[src/rtl/vote_entry_controller.sv]
// Voter session sequencer: collects a two-digit BCD choice, commits or cancels it,
// keeps candidate/null/blank tallies and locks the booth for a fixed time after each vote.
module vote_entry_controller #(
    parameter int          CNT_W       = 8,
    parameter logic [7:0]  CAND0       = 8'h13,
    parameter logic [7:0]  CAND1       = 8'h45,
    parameter logic [7:0]  CAND2       = 8'h22,
    parameter logic [7:0]  CAND3       = 8'h77,
    parameter int          LOCK_CYCLES = 16
) (
    input  logic             clk,
    input  logic             rst_n,
    input  logic             digit_vld,
    input  logic [3:0]       digit,
    input  logic             confirm,
    input  logic             cancel,
    output logic [3:0]       bcd1,
    output logic [3:0]       bcd2,
    output logic             busy,
    output logic             vote_done,
    input  logic [2:0]       rd_sel,
    output logic [CNT_W-1:0] rd_cnt
);

    localparam int LCK_W = (LOCK_CYCLES > 1) ? $clog2(LOCK_CYCLES) : 1;
    localparam logic [2:0] IDX_NULL  = 3'd4;
    localparam logic [2:0] IDX_BLANK = 3'd5;

    typedef enum logic [1:0] {IDLE, TENS, REVIEW, LOCK} state_t;

    state_t           state, state_nxt;
    logic [LCK_W-1:0] lock_cnt;
    logic [CNT_W-1:0] tally [0:5];

    logic       digit_ok;
    logic       lock_done;
    logic       ld_tens, ld_units, clr_digits;
    logic       tally_inc;
    logic [2:0] tally_idx;
    logic [2:0] match_idx;

    assign digit_ok  = digit_vld && (digit <= 4'd9);
    assign lock_done = (lock_cnt == LCK_W'(LOCK_CYCLES - 1));
    assign busy      = (state == LOCK);

    // Lowest candidate index wins if codes are duplicated; no match counts as null.
    always_comb begin
        match_idx = IDX_NULL;
        if ({bcd1, bcd2} == CAND0)      match_idx = 3'd0;
        else if ({bcd1, bcd2} == CAND1) match_idx = 3'd1;
        else if ({bcd1, bcd2} == CAND2) match_idx = 3'd2;
        else if ({bcd1, bcd2} == CAND3) match_idx = 3'd3;
    end

    always_ff @(posedge clk or negedge rst_n) begin
        if (!rst_n) state <= IDLE;
        else        state <= state_nxt;
    end

    // Key priority is cancel over confirm over digit in every state.
    always_comb begin
        state_nxt  = state;
        ld_tens    = 1'b0;
        ld_units   = 1'b0;
        clr_digits = 1'b0;
        tally_inc  = 1'b0;
        tally_idx  = IDX_BLANK;
        case (state)
            IDLE: begin
                if (!cancel && confirm) begin
                    tally_inc = 1'b1;
                    tally_idx = IDX_BLANK;
                    state_nxt = LOCK;
                end else if (!cancel && digit_ok) begin
                    ld_tens   = 1'b1;
                    state_nxt = TENS;
                end
            end
            TENS: begin
                if (cancel) begin
                    clr_digits = 1'b1;
                    state_nxt  = IDLE;
                end else if (!confirm && digit_ok) begin
                    ld_units  = 1'b1;
                    state_nxt = REVIEW;
                end
            end
            REVIEW: begin
                if (cancel) begin
                    clr_digits = 1'b1;
                    state_nxt  = IDLE;
                end else if (confirm) begin
                    tally_inc = 1'b1;
                    tally_idx = match_idx;
                    state_nxt = LOCK;
                end
            end
            LOCK: begin
                if (lock_done) begin
                    clr_digits = 1'b1;
                    state_nxt  = IDLE;
                end
            end
            default: state_nxt = IDLE;
        endcase
    end

    always_ff @(posedge clk or negedge rst_n) begin
        if (!rst_n) begin
            bcd1      <= 4'hF;
            bcd2      <= 4'hF;
            lock_cnt  <= '0;
            vote_done <= 1'b0;
        end else begin
            vote_done <= tally_inc;
            if (clr_digits) begin
                bcd1 <= 4'hF;
                bcd2 <= 4'hF;
            end else if (ld_tens) begin
                bcd1 <= digit;
            end else if (ld_units) begin
                bcd2 <= digit;
            end
            if (state == LOCK && !lock_done) lock_cnt <= lock_cnt + LCK_W'(1);
            else                             lock_cnt <= '0;
        end
    end

    // Tallies stick at all-ones instead of wrapping.
    always_ff @(posedge clk or negedge rst_n) begin
        if (!rst_n) begin
            for (int i = 0; i < 6; i++) tally[i] <= '0;
        end else if (tally_inc && (tally[tally_idx] != {CNT_W{1'b1}})) begin
            tally[tally_idx] <= tally[tally_idx] + CNT_W'(1);
        end
    end

    always_comb begin
        rd_cnt = '0;
        if (rd_sel <= 3'd5) rd_cnt = tally[rd_sel];
    end

endmodule
[config.mk]
export PLATFORM = ihp-sg13g2
export DESIGN_NAME = vote_entry_controller
export DESIGN_NICKNAME = d
export VERILOG_FILES = /design/src/rtl/vote_entry_controller.sv
export SDC_FILE = /design/constraint.sdc
export NUM_CORES = 1
export LEC_CHECK = 0
export BUFFER_PORTS_ARGS = -buffer_cell sg13g2_buf_2
export CAP_MARGIN = 20
export CORE_MARGIN = 30
export CORE_UTILIZATION = 35
export DETAILED_ROUTE_END_ITERATION = 12
export GPL_ROUTABILITY_DRIVEN = 0
export RECOVER_POWER = 50
export SLEW_MARGIN = 20
export SYNTH_ARGS = -nofsm -noshare
export SYNTH_HDL_FRONTEND = slang
export SYNTH_SLANG_ARGS = --single-unit
[constraint.sdc]
create_clock -name clk -period 3.35 [get_ports clk]
set_input_delay 0.67 -clock clk [delete_from_list [all_inputs] [get_ports clk]]
set_output_delay 0.67 -clock clk [all_outputs]
set_load 0.01 [all_outputs]
Yosys cells after proc, flatten, opt, wreduce, memory -nomap -nowiden
Cells that the tools add are included.
{ "classes": {"n_reduce_logical": 16, "order_cmp": 5, "n_bitwise": 2, "n_eq_ne": 14, "addsub": 2, "muxes": 44} }
{ "op_table": {"columns": ["operator", "n"], "rows": [
  ["$bmux 8 s3", 2],
  ["$bwmux 48", 1],
  ["$mux 8", 6],
  ["$demux 8 s3", 1],
  ["$mux 4", 6],
  ["$mux 3", 7],
  ["$eq 8x7->1 const B", 2],
  ["$mux 2", 7],
  ["$mux 1", 11],
  ["$ne 3x3->1 const B", 3],
  ["$add 8x1->8 const B", 1],
  ["$eq 8x5->1 const B", 1],
  ["$eq 8x6->1 const B", 1],
  ["$ge 4x4->1 const B", 2],
  ["$ne 8x8->1 const B", 1],
  ["$not 3->4", 2],
  ["$pmux 2 s4", 1],
  ["$logic_and 1x1->1", 7],
  ["$add 4x1->4 const B", 1],
  ["$eq 2x2->1 const B", 2],
  ["$eq 4x4->1 const B", 1],
  ["$le 4x4->1 const B", 1],
  ["$lt 4x1->1 const B", 1],
  ["$ne 2x1->1 const B", 2],
  ["other kinds (9)", 13]
]} }
{ "word_totals": {"in_bits": 12, "reg_bits": 63, "out_inout_bits": 18} }

Depth between registers and ports, before layout
Gate-level depths: netlist (run 1).
{ "logic_depth": {"word_depth": 14, "ltp_mapped": 15, "mapped_depth_nobuf": 9} }

Least setup slack after synthesis (run 1)
No wires, ideal clock.
{ "synth_path": {"path_type": "input port to flip-flop", "startpoint": "input confirm", "endpoint": "register tally[41] (netlist name)", "slack_ns": 0.874, "stages": 14, "arrival_time_ns": 2.356, "required_time_ns": 3.230, "cell_sequence": "buf_1 > and2_1 > nand4_1 > or2_1 > buf_2 > and2_1 > buf_4 > a221oi_1 > nand4_1 > buf_2 > nor4_2 > nor4_1 > buf_4 > mux2_1"} }
{ "synth_via": {"elab_chain_cells": 9, "elab_cells_between_ends": 21, "classes_between": "add/sub (1); order compare (2); eq/ne (1); mux (13); bitwise (1); reduce/logical (3)"} }
{ "synth_rtl": {"columns": ["item", "line", "text"], "rows": [
  ["start, declared", "15", "input logic confirm,"],
  ["$mux 3", "92", "end else if (confirm) begin"],
  ["$mux 3", "89", "if (cancel) begin"],
  ["$mux 3", null, null],
  ["$not 3->4 (implied by the code)", "133, 134", null],
  ["$bmux 8 s3, or another cell as far along", "133, 134", null],
  ["$mux 8 (implied by the code) / $logic_and 1x1->1 (equally long branches)", "133, 134", null],
  ["$mux 8 (on tied branches)", "133, 134", null],
  ["$add 8x1->8, or another cell as far along", "134", "tally[tally_idx] <= tally[tally_idx] + CNT_W'(1);"],
  ["$bwmux 48 / $logic_and 1x1->1 (equally long branches)", "134, 133", null],
  ["end signal, assigned by index", "134", null],
  ["end, declared", "33", "logic [CNT_W-1:0] tally [0:5];"]
]} }
Several ways; a longest one is shown, not always the timed one. The select of a mux whose other input is x is not followed.
A chain may end at the register's enable or synchronous reset.

Worst setup path in the final report (run 1)
{ "layout_path": {"startpoint": "input cancel", "endpoint": "register tally[46] (netlist name)"} }
{ "layout_via": {"elab_chain_cells": 8, "elab_cells_between_ends": 20, "classes_between": "add/sub (1); order compare (2); eq/ne (1); mux (11); bitwise (1); reduce/logical (4)"} }
{ "layout_rtl": {"columns": ["item", "line", "text"], "rows": [
  ["start, declared", "16", "input logic cancel,"],
  ["$mux 3", "89", null],
  ["$mux 3", null, null],
  ["$not 3->4 (implied by the code)", "133, 134", null],
  ["$bmux 8 s3, or another cell as far along", "133, 134", null],
  ["$mux 8 (implied by the code) / $logic_and 1x1->1 (equally long branches)", "133, 134", null],
  ["$mux 8 (on tied branches)", "133, 134", null],
  ["$add 8x1->8, or another cell as far along", "134", null],
  ["$bwmux 48 / $logic_and 1x1->1 (equally long branches)", "134, 133", null]
]} }
Several ways; a longest one is shown, not always the timed one. The select of a mux whose other input is x is not followed.

==> impl_results.md, run 1 <==
* Resize count post-CTS at 0
* Compound-Gate Fraction of Synth Area at about a tenth
* Multiplexer area fraction after synthesis at 20.1%
* Area delta synth->final at 8.25%
* Metal2 Usage GRT at 10.4%
* Area of the mapped netlist at 6660 um2
* Setup bufs post-CTS at 0
* Share of post-route cells with drive strength above 1 at 11.5%
* Die Width at between 150 and 200 um
* Clock power frac at 26.1%
* Gate Count Post-Synth at 367
* Total number of vias at between 2000 and 3000
* CTS H-tree lvls at 4
* Post-DP HPWL at 9800 um
* Ys flop type: dfrbpq_1
* Top cells by area, synth: dfrbpq_1 46%, mux2_1 16%, mux4_1 4.6%, nor2_1 4.0%, o21ai_1 3.0%
* RSZ-0062 raised after global routing: no
* Slew @ Worst Pin at 1.08 ns
* Clock Latency Late Sink at 0.33 ns
* Power consumption at 2190 uW
* Tot GR Track Use at 4.56%
* Final Hold Violating Endpoints at 0
* PwrDens at just over 300 nW/um2
* PortBufs at 29
* Critical Path AT at 3.26 ns
* Core Region at 18700 um2
* Count of final setup violators at 0
* DRT antenna net count at 0
* Crit Path Class: input port to flip-flop
* Dpl ws at about 0.025 ns
* Post-synth top area cell: dfrbpq_1
* Period minus WS final at 3.05 ns
* Final period util at 91.2%
* Rows at 36
* Post-synth top cells: 63 x dfrbpq_1, 57 x mux2_1, 37 x nor2_1
* Tapcells at 0
* # diodes at 0
* Type of element launching the critical path: input port
* DIE AREA at 39200 um2
* Max-slew violations at 0
* CTS root buffer: buf_4
* Drt wl/cell at 31.4 um
* DRC violations left at 0
* Status: complete, but fails checks
* Yosys reg bits at 63
* Initial core utilization at 35.7%
* Clk slew on worst S/H paths at 0.03 ns
* Seq pwr share at 55.0%
* R2R cell count at 8
* Post-synthesis xor/xnor area fraction at 2.18%
* Routed WL at 12900 um
* F_max at between 300 and 400 MHz
* Synth Area per Inst at 18.2 um2
* FF-to-FF Start: state[0]
* Reg2reg setup slack at 0.49 ns
* Number of library cell types mapped by synthesis at 29
* Post-CTS Hold Buffers at 0
* Share of the synthesized area in the top cell type at a little under half
* Placed cells at 392
* R2R Path End: tally[46]
* Worst setup margin at 0.295 ns
* Logic pwr share at 18.9%
* Max Cap Viol at 0
* Hold path depth at 1
* Count leader, synth: dfrbpq_1
* Final Non-Filler Cells at between 400 and 500
* Worst Path Required at 3.56 ns
* Hold Startpoint: lock_cnt[0]
* Ports at 30
* Seq/Total Area, Yosys at between 40 and 50%
* Max-fanout violation count at 1
* Worst setup EP type: flip-flop
* Pre-Repair DR Iteration Count at 4
* Sw frac at roughly a quarter
* Rel. slew slack at 56.8%
* Post-synthesis simple-gate area fraction at 16.2%
* Final nets at 423
* Metal4 GRT Util at 0%
* Max clock buf depth at 2
* Initial antenna violation count at 0
* Global-route wire length before repair at around 20000 um
* Hold worst-path end: lock_cnt[0]
* Die H at 198 um
* Violation count after the first detailed-route iteration at 177
* Synth warn at 1
* Post-synth net total at 379
* Via density at between 6 and 7
* Metal3 GRT Util at 8.04%
* TritonCTS buffer count at 17
* Main combinational cell family by area after synthesis: multiplexers
* Critical path peak fanout at 8
* CTS tree: done
* Clk sinks at 63
* Hold Path Class: flip-flop to flip-flop
* Clock skew at about 0.0045 ns
* Sum Neg Setup Slack at 0 ns
* Vias in the first global route at 2969
* Maximum vdd ir drop at 4570 uV
* Internal power at roughly 1700 uW
* GRT overflow at 0
* Net Switching at approximately 510 uW
* Grt peak-use layer: Metal2
* Largest net degree at the start of global routing at 17
* Leak at approximately 0.75 uW
* Violated checks: fanout limit
==> registers in the layout (all words and copies together) (netlist names) <==
name	cells
tally	48
bcd1	4
state	2
vote_done	1
lock_cnt	4
bcd2	4
==> per-layer routing <==
metal,up-vias,wire length [um]
Metal4,0,402
Metal5,-,0
Metal2,1326,6100
Metal3,77,6400
Metal1,1449,-
==> worst max-delay path by stage <==
stage               startpoint  cells after the start  slack (ns)   endpoint
global placement        cancel                      9        0.16  tally[46]
CTS                     cancel                      9        0.37  tally[46]
global route            cancel                      9        0.19  tally[45]
detailed placement      cancel                      9        0.03  tally[42]
floorplan              confirm                     14        0.87  tally[41]
finish                  cancel                      9        0.30  tally[46]
==> power groups by stage <==
stage          combinational (uW)  clock [uW]  sequential, uW
6_report                      415         571            1200
5_1_grt                       452         608            1210
4_1_cts                       414         576            1200
3_5_place_dp                  412           0            1210
3_3_place_gp                  404           0            1210
2_1_floorplan                 322           0            1180
==> kinds of logic after synthesis <==
group,after synthesis
buf+inv,45
simple gates,122
mux,65
xor+xnor,10
compound gates,62
flops,63
==> cells in the final DEF, fill, tap and decap left out <==
| cell | count |
|---|---|
| a21oi_1 | 17 |
| a221oi_1 | 9 |
| a22oi_1 | 14 |
| and2_1 | 11 |
| and3_1 | 1 |
| and4_1 | 1 |
| buf_1 | 27 |
| buf_2 | 28 |
| buf_4 | 1 |
| buf_8 | 16 |
| dfrbpq_1 | 63 |
| inv_1 | 16 |
| mux2_1 | 57 |
| mux4_1 | 8 |
| nand2_1 | 16 |
| nand2b_1 | 14 |
| nand3_1 | 3 |
| nand3b_1 | 1 |
| nand4_1 | 5 |
| nor2_1 | 37 |
| nor2b_1 | 11 |
| nor3_1 | 7 |
| nor4_1 | 6 |
| nor4_2 | 2 |
| o21ai_1 | 22 |
| or2_1 | 5 |
| or3_1 | 2 |
| xnor2_1 | 6 |
| xor2_1 | 4 |
==> critical path, stage by stage <==
cell and delay [ns]:
buf_1 0.10, nor2_1 0.20, nand2_1 0.20, nor4_1 0.44, a221oi_1 0.27, nand4_1 0.13, nor4_2 0.10, nor4_1 0.84
mux2_1 0.32
==> layout make-up <==
class / instances / area [um2]
Clock buffer: 17 / 392
Clock inverter: 1 / 5.44
Fill cell: 1175 / 11500
Inverter: 15 / 81.6
Multi-Input combinational cell: 259 / 3200
Sequential cell: 63 / 3090
Timing Repair Buffer: 55 / 450
==> metrics by stage <==
stage	utilization (%)	area [um2]	hold slack [ns]
2_1_floorplan	-	6660	0.283
3_3_place_gp	36.5	6820	0.299
3_5_place_dp	36.5	6820	0.310
4_1_cts	38.6	7220	0.320
5_1_grt	38.6	7210	0.337
6_report	38.6	7210	0.317
Note: power is estimated with default switching activity, not from simulation.
==> run 2, diff against run 1 <==
- CTS_CLUSTER_DIAMETER: unset -> 30
- PLACE_DENSITY_LB_ADDON: unset -> 0.1
- clock period: 3.35 -> 2.7 ns (I/O delays scaled with it)
==> run 2 against run 1 <==
  * The run still ends with fanout limit unresolved
  * Largest cell class unchanged
  * Non-clock buffer count up 41
  * Sequential power is 23% higher
  * First-iteration DRC count decreased by 49%
  * Worst setup slack got worse by 0.020 ns
  * Total power is 26% higher
  * Final area grew 4.8%
  * Via count up 1.3%
  * Global-route usage grew 0.43 points
  * Critical path type unchanged
==> impl_results.md, run 2 (synthesis results as in run 1) <==
* Total number of vias at 2889
* Worst Path Required at 2.91 ns
* Routed WL at around 14000 um
* Ports at 30
* Final Non-Filler Cells at roughly 450
* Most frequent CP cell: buf_1
* Max-fanout violation count at 1
* Crit Path Class: input port to flip-flop
* Clk sinks at 63
* Global-route wire length before repair at 21700 um
* Post-DP HPWL at about 11000 um
* Leak at 0.729 uW
* Final nets at 464
* PwrDens at 366 nW/um2
* Net Switching at 656 uW
* Vias in the first global route at 3107
* Largest register FFs at 48
* Status: complete, but fails checks
* RSZ-0062 raised after global routing: no
* Max stage delay on crit path at 0.28 ns
* Die Width at 198 um
* DRT antenna net count at 0
* Initial antenna violation count at 0
* Max clock buf depth at 2
* Type of element launching the critical path: input port
* Critical path peak fanout at 8
* Die H at 198 um
* PortBufs at 29
* DRC violations left at 0
* Biggest register: tally
* Slowest CP cell: nor4_2
* Worst setup EP type: flip-flop
* CTS root buffer: buf_4
* Pre-Repair DR Iteration Count at 4
* Drt wl/cell at between 30 and 40 um
* Share of post-route cells with drive strength above 1 at 11.5%
* Max Cap Viol at 0
* FF-to-FF Start: bcd2[1]
* Period minus WS final at 2.42 ns
* Tot GR Track Use at 4.99%
* Final period util at 89.8%
* Initial core utilization at 35.7%
* Hold Path Class: flip-flop to flip-flop
* Placed cells at 433
* Commonest cells after routing, fill and taps aside: 67 x buf_1, 63 x dfrbpq_1, 57 x mux2_1
* Setup bufs post-CTS at 0
* Core Region at 18700 um2
* Largest net degree at the start of global routing at 17
* Hold Startpoint: tally[12]
* DIE AREA at 39200 um2
* F_max at 412 MHz
* Critical-path cell list: buf_1 -> buf_1 -> nor2_1 -> buf_1 -> nand2_1 -> buf_1 -> nor4_1 -> buf_1 -> a221oi_1 -> o21ai_1 -> nand4_1 -> nor4_2 -> buf_1 -> nor2b_1 -> mux2_1
* Seq pwr share at 53.7%
* Violated checks: fanout limit
* Sw frac at 23.8%
* Delay-heaviest family, CP: simple AND/OR/NAND/NOR gates
* Area delta synth->final at 13.4%
* Clock power frac at a little over a quarter
* Critical Path AT at 2.63 ns
* Maximum vdd ir drop at 1880 uV
* Clock Latency Late Sink at roughly 0.34 ns
* Clock skew at ~0.011 ns
* Rows at 36
* # diodes at 0
* Rel. slew slack at between 70% and 80%
* Design area at 7560 um2
* CTS tree: done
* Final Hold Violating Endpoints at 0
* CP bufs+invs at 6
* Clk slew on worst S/H paths at 0.03 ns
* Logic pwr share at about a fifth
* Placed Area at 7140 um2
* Count of final setup violators at 0
* Violation count after the first detailed-route iteration at 91
* Via density at 6.41
* Crit path from: cancel
* Slew @ Worst Pin at 0.625 ns
* Commonest non-fill, non-tap cell in the layout: buf_1
* GRT overflow at 0
* Filler instances at 1168
* Tapcells at 0
* TritonCTS buffer count at 17
* Max-slew violations at 0
* CTS H-tree lvls at 4
* Internal power at 2110 uW
## run 2: final timing paths
check                      slack [ns]  cells past startpoint        end
max                              0.28                     15  tally[34]
min                              0.32                      1  tally[12]
max reg2reg                      0.33                     11  tally[34]
min reg2reg                      0.32                      1  tally[12]
max in group asynchronous        1.39                      4  tally[27]
min in group asynchronous        0.54                      1  tally[44]
## run 2: stage by stage
step,worst slack (ns),hold WS (ns),power (uW),setup TNS (ns),util [%]
floorplan,0.354,0.283,1860,0,-
global placement,-0.269,0.302,2070,-6.48,38.2
detailed placement,-0.267,0.310,2060,-6.63,38.2
CTS,0.0276,0.318,2790,0,40.4
global route,0.0937,0.332,2900,0,40.4
finish,0.275,0.320,2760,0,40.4
## run 2: power groups by stage
stage | combinational, uW | clock [uW] | sequential, uW
global placement | 571 | 0 | 1500
CTS | 570 | 740 | 1480
detailed placement | 566 | 0 | 1500
global route | 620 | 781 | 1500
finish | 558 | 721 | 1480
floorplan | 399 | 0 | 1460
## run 2: layout make-up
class | count | area [um2] | area share (%)
Clock buffer | 17 | 392 | 5.19
Sequential cell | 63 | 3090 | 40.9
Timing Repair Buffer | 96 | 760 | 10.1
Inverter | 15 | 81.6 | 1.08
Clock inverter | 1 | 5.44 | 0.0720
Multi-Input combinational cell | 259 | 3230 | 42.7
## run 2: repair_timing
| action | in CTS | in global routing |
|---|---|---|
| hold buffers | 0 | 0 |
| cloned | 0 | 0 |
| resized for setup | 2 | 2 |
| setup endpoints to repair | 9 | 16 |
## run 2: per-layer routing
layer   vias up  global-route usage (%)  wire length (um)
Metal5        -                       0                 0
Metal3       45                    8.84              6950
Metal4        0                       0               302
Metal2     1324                    11.4              6950
Metal1     1520                       -                 -
==> run 3, diff against run 2 <==
- BUFFER_PORTS_ARGS: -buffer_cell sg13g2_buf_2 -> unset
- CORE_UTILIZATION: 35 -> 57
- DONT_BUFFER_PORTS: unset -> 1
- SLEW_MARGIN: 20 -> unset
==> run 3 against run 2 <==
  * The flow still finishes with violations (fanout limit)
  * Critical endpoint is now tally[21]
  * Global-route usage grew 1.1 points
  * Total power shrank 3.6%
  * Clock power shrank 3.2%
  * Highest routed layer is now Metal5
  * Sequential power is essentially flat
  * Fmax grew 1.0%
  * Cell count shrank 16%
  * Count of clock-buffer cells in the layout is the same
  * Via count shrank 6.2%
  * Flip-flop and latch count is the same
==> impl_results.md, run 3 (synthesis results as in run 1) <==
* Tot GR Track Use at 6.06%
* Hold worst-path end: state[0]
* Largest register FFs at 48
* R2R Path End: tally[21]
* PortBufs at 0
* Die Width at about 170 um
* Clock skew at approximately 0.0044 ns
* Largest net degree at the start of global routing at 64
* Share of post-route cells with drive strength above 1 at roughly 5.3%
* Period minus WS final at between 2 and 2.5 ns
* Initial antenna violation count at 0
* Violated checks: fanout limit
* DRT antenna net count at 0
* Area delta synth->final at 4.14%
* Commonest cells after routing, fill and taps aside: 63 x dfrbpq_1, 57 x mux2_1, 37 x nor2_1
* Setup bufs post-CTS at 0
* Global-route wire length before repair at between 15000 and 20000 um
* Die H at 168 um
* Slew @ Worst Pin at approximately 0.38 ns
* Min Hold Slack at 0.290 ns
* Type of element launching the critical path: flip-flop
* Final Non-Filler Cells at 379
* # diodes at 0
* Sum Neg Setup Slack at 0 ns
* TritonCTS buffer count at 17
* Biggest register: tally
* Resize count post-CTS at 0
* Total number of vias at 2710
* Worst setup EP type: flip-flop
* Clock Latency Late Sink at roughly 0.33 ns
* Rel. slew slack at 84.8%
* Worst Path Required at 2.91 ns
* Critical Path AT at 2.61 ns
* Metal2 Wirelength at 6220 um
* Hold Path Class: input port to flip-flop
* PwrDens at 384 nW/um2
* Power consumption at 2660 uW
* Max-fanout violation count at 1
* CTS tree: done
* Leak at about 0.32 uW
* F_max at 417 MHz
* Post-CTS Hold Buffers at 0
* Final nets at 392
* Final period util at between 80 and 90%
* GRT overflow at 0
* Post-DP HPWL at 9150 um
* DRC violations left at 0
* Hold path depth at 1
* Core Region at 11400 um2
* Critical path peak fanout at 8
* Max-slew violations at 0
* RSZ-0062 raised after global routing: no
* R2R cell count at 11
* Clk slew on worst S/H paths at 0.03 ns
* Violation count after the first detailed-route iteration at 133
* Drt wl/cell at approximately 33 um
* DIE AREA at 28300 um2
* Pre-Repair DR Iteration Count at 5
* Ports at 30
* Vias in the first global route at approximately 2700
* Final Hold Violating Endpoints at 0
* CTS H-tree lvls at 4
* Clk sinks at 63
* Hold Startpoint: cancel
* Status: complete, but fails checks
* Max Cap Viol at 0
* Metal4 Wirelength at 375 um
* Initial core utilization at 58.5%
* Routed WL at ~12000 um
* FF-to-FF Start: bcd2[0]
* Placed cells at 361
* Tapcells at 0
* CTS root buffer: buf_4
* Reg2reg setup slack at 0.30 ns
* Commonest non-fill, non-tap cell in the layout: dfrbpq_1
* Metal3 wire length at 5770 um
* Max clock buf depth at 2
* Filler instances at 580
* Crit Path Class: flip-flop to flip-flop
* Rows at 28
* Via density at 7.15
* Maximum vdd ir drop at 6170 uV
* Count of final setup violators at 0
-- run 3: power by group --
part / internal [uW] / switching [uW] / total, uW
Combinational: 193 / 278 / 471
Clock: 447 / 251 / 698
Sequential: 1420 / 72.3 / 1490
-- run 3: metrics by stage --
stage	instance area [um2]	util [%]	setup WS (ns)
final	6940	61.0	0.301
after detailed placement	6540	57.5	0.0733
after global placement	6540	57.5	0.123
after global routing	6940	61.0	0.0920
after CTS	6940	61.0	0.336
after floorplan	6660	-	0.354
-- run 3: layout make-up --
class / count / area [um2] / area share, %
clock inverters: 1 / 5.44 / 0.0785
clock buffers: 17 / 392 / 5.65
repair buffers: 24 / 176 / 2.54
flip-flops and latches: 63 / 3090 / 44.5
inverters: 15 / 81.6 / 1.18
multi-input cells: 259 / 3200 / 46.1
-- run 3: how the worst max path moves through the flow --
| stage | depth (start not counted) | to | start |
|---|---|---|---|
| 6_report | 11 | tally[21] | bcd2[0] |
| 5_1_grt | 10 | tally[21] | state[0] |
| 4_1_cts | 10 | tally[21] | state[0] |
| 3_5_place_dp | 10 | tally[44] | cancel |
| 3_3_place_gp | 10 | tally[17] | cancel |
| 2_1_floorplan | 14 | tally[41] | confirm |
-- run 3: worst max-delay path: stages, from the launching register on --
cell	delay (ns)
dfrbpq_1	0.22
nand3b_1	0.21
or2_1	0.21
o21ai_1	0.13
buf_2	0.19
mux2_1	0.20
a221oi_1	0.21
nand2b_1	0.16
nor4_2	0.09
nor3_1	0.24
buf_1	0.22
mux2_1	0.20
-- run 3: per-layer routing --
layer,share of wire (%),global-route usage (%)
Metal3,47,10.3
Metal2,50,14.3
Metal4,3.0,0.0631
Metal5,0.040,0
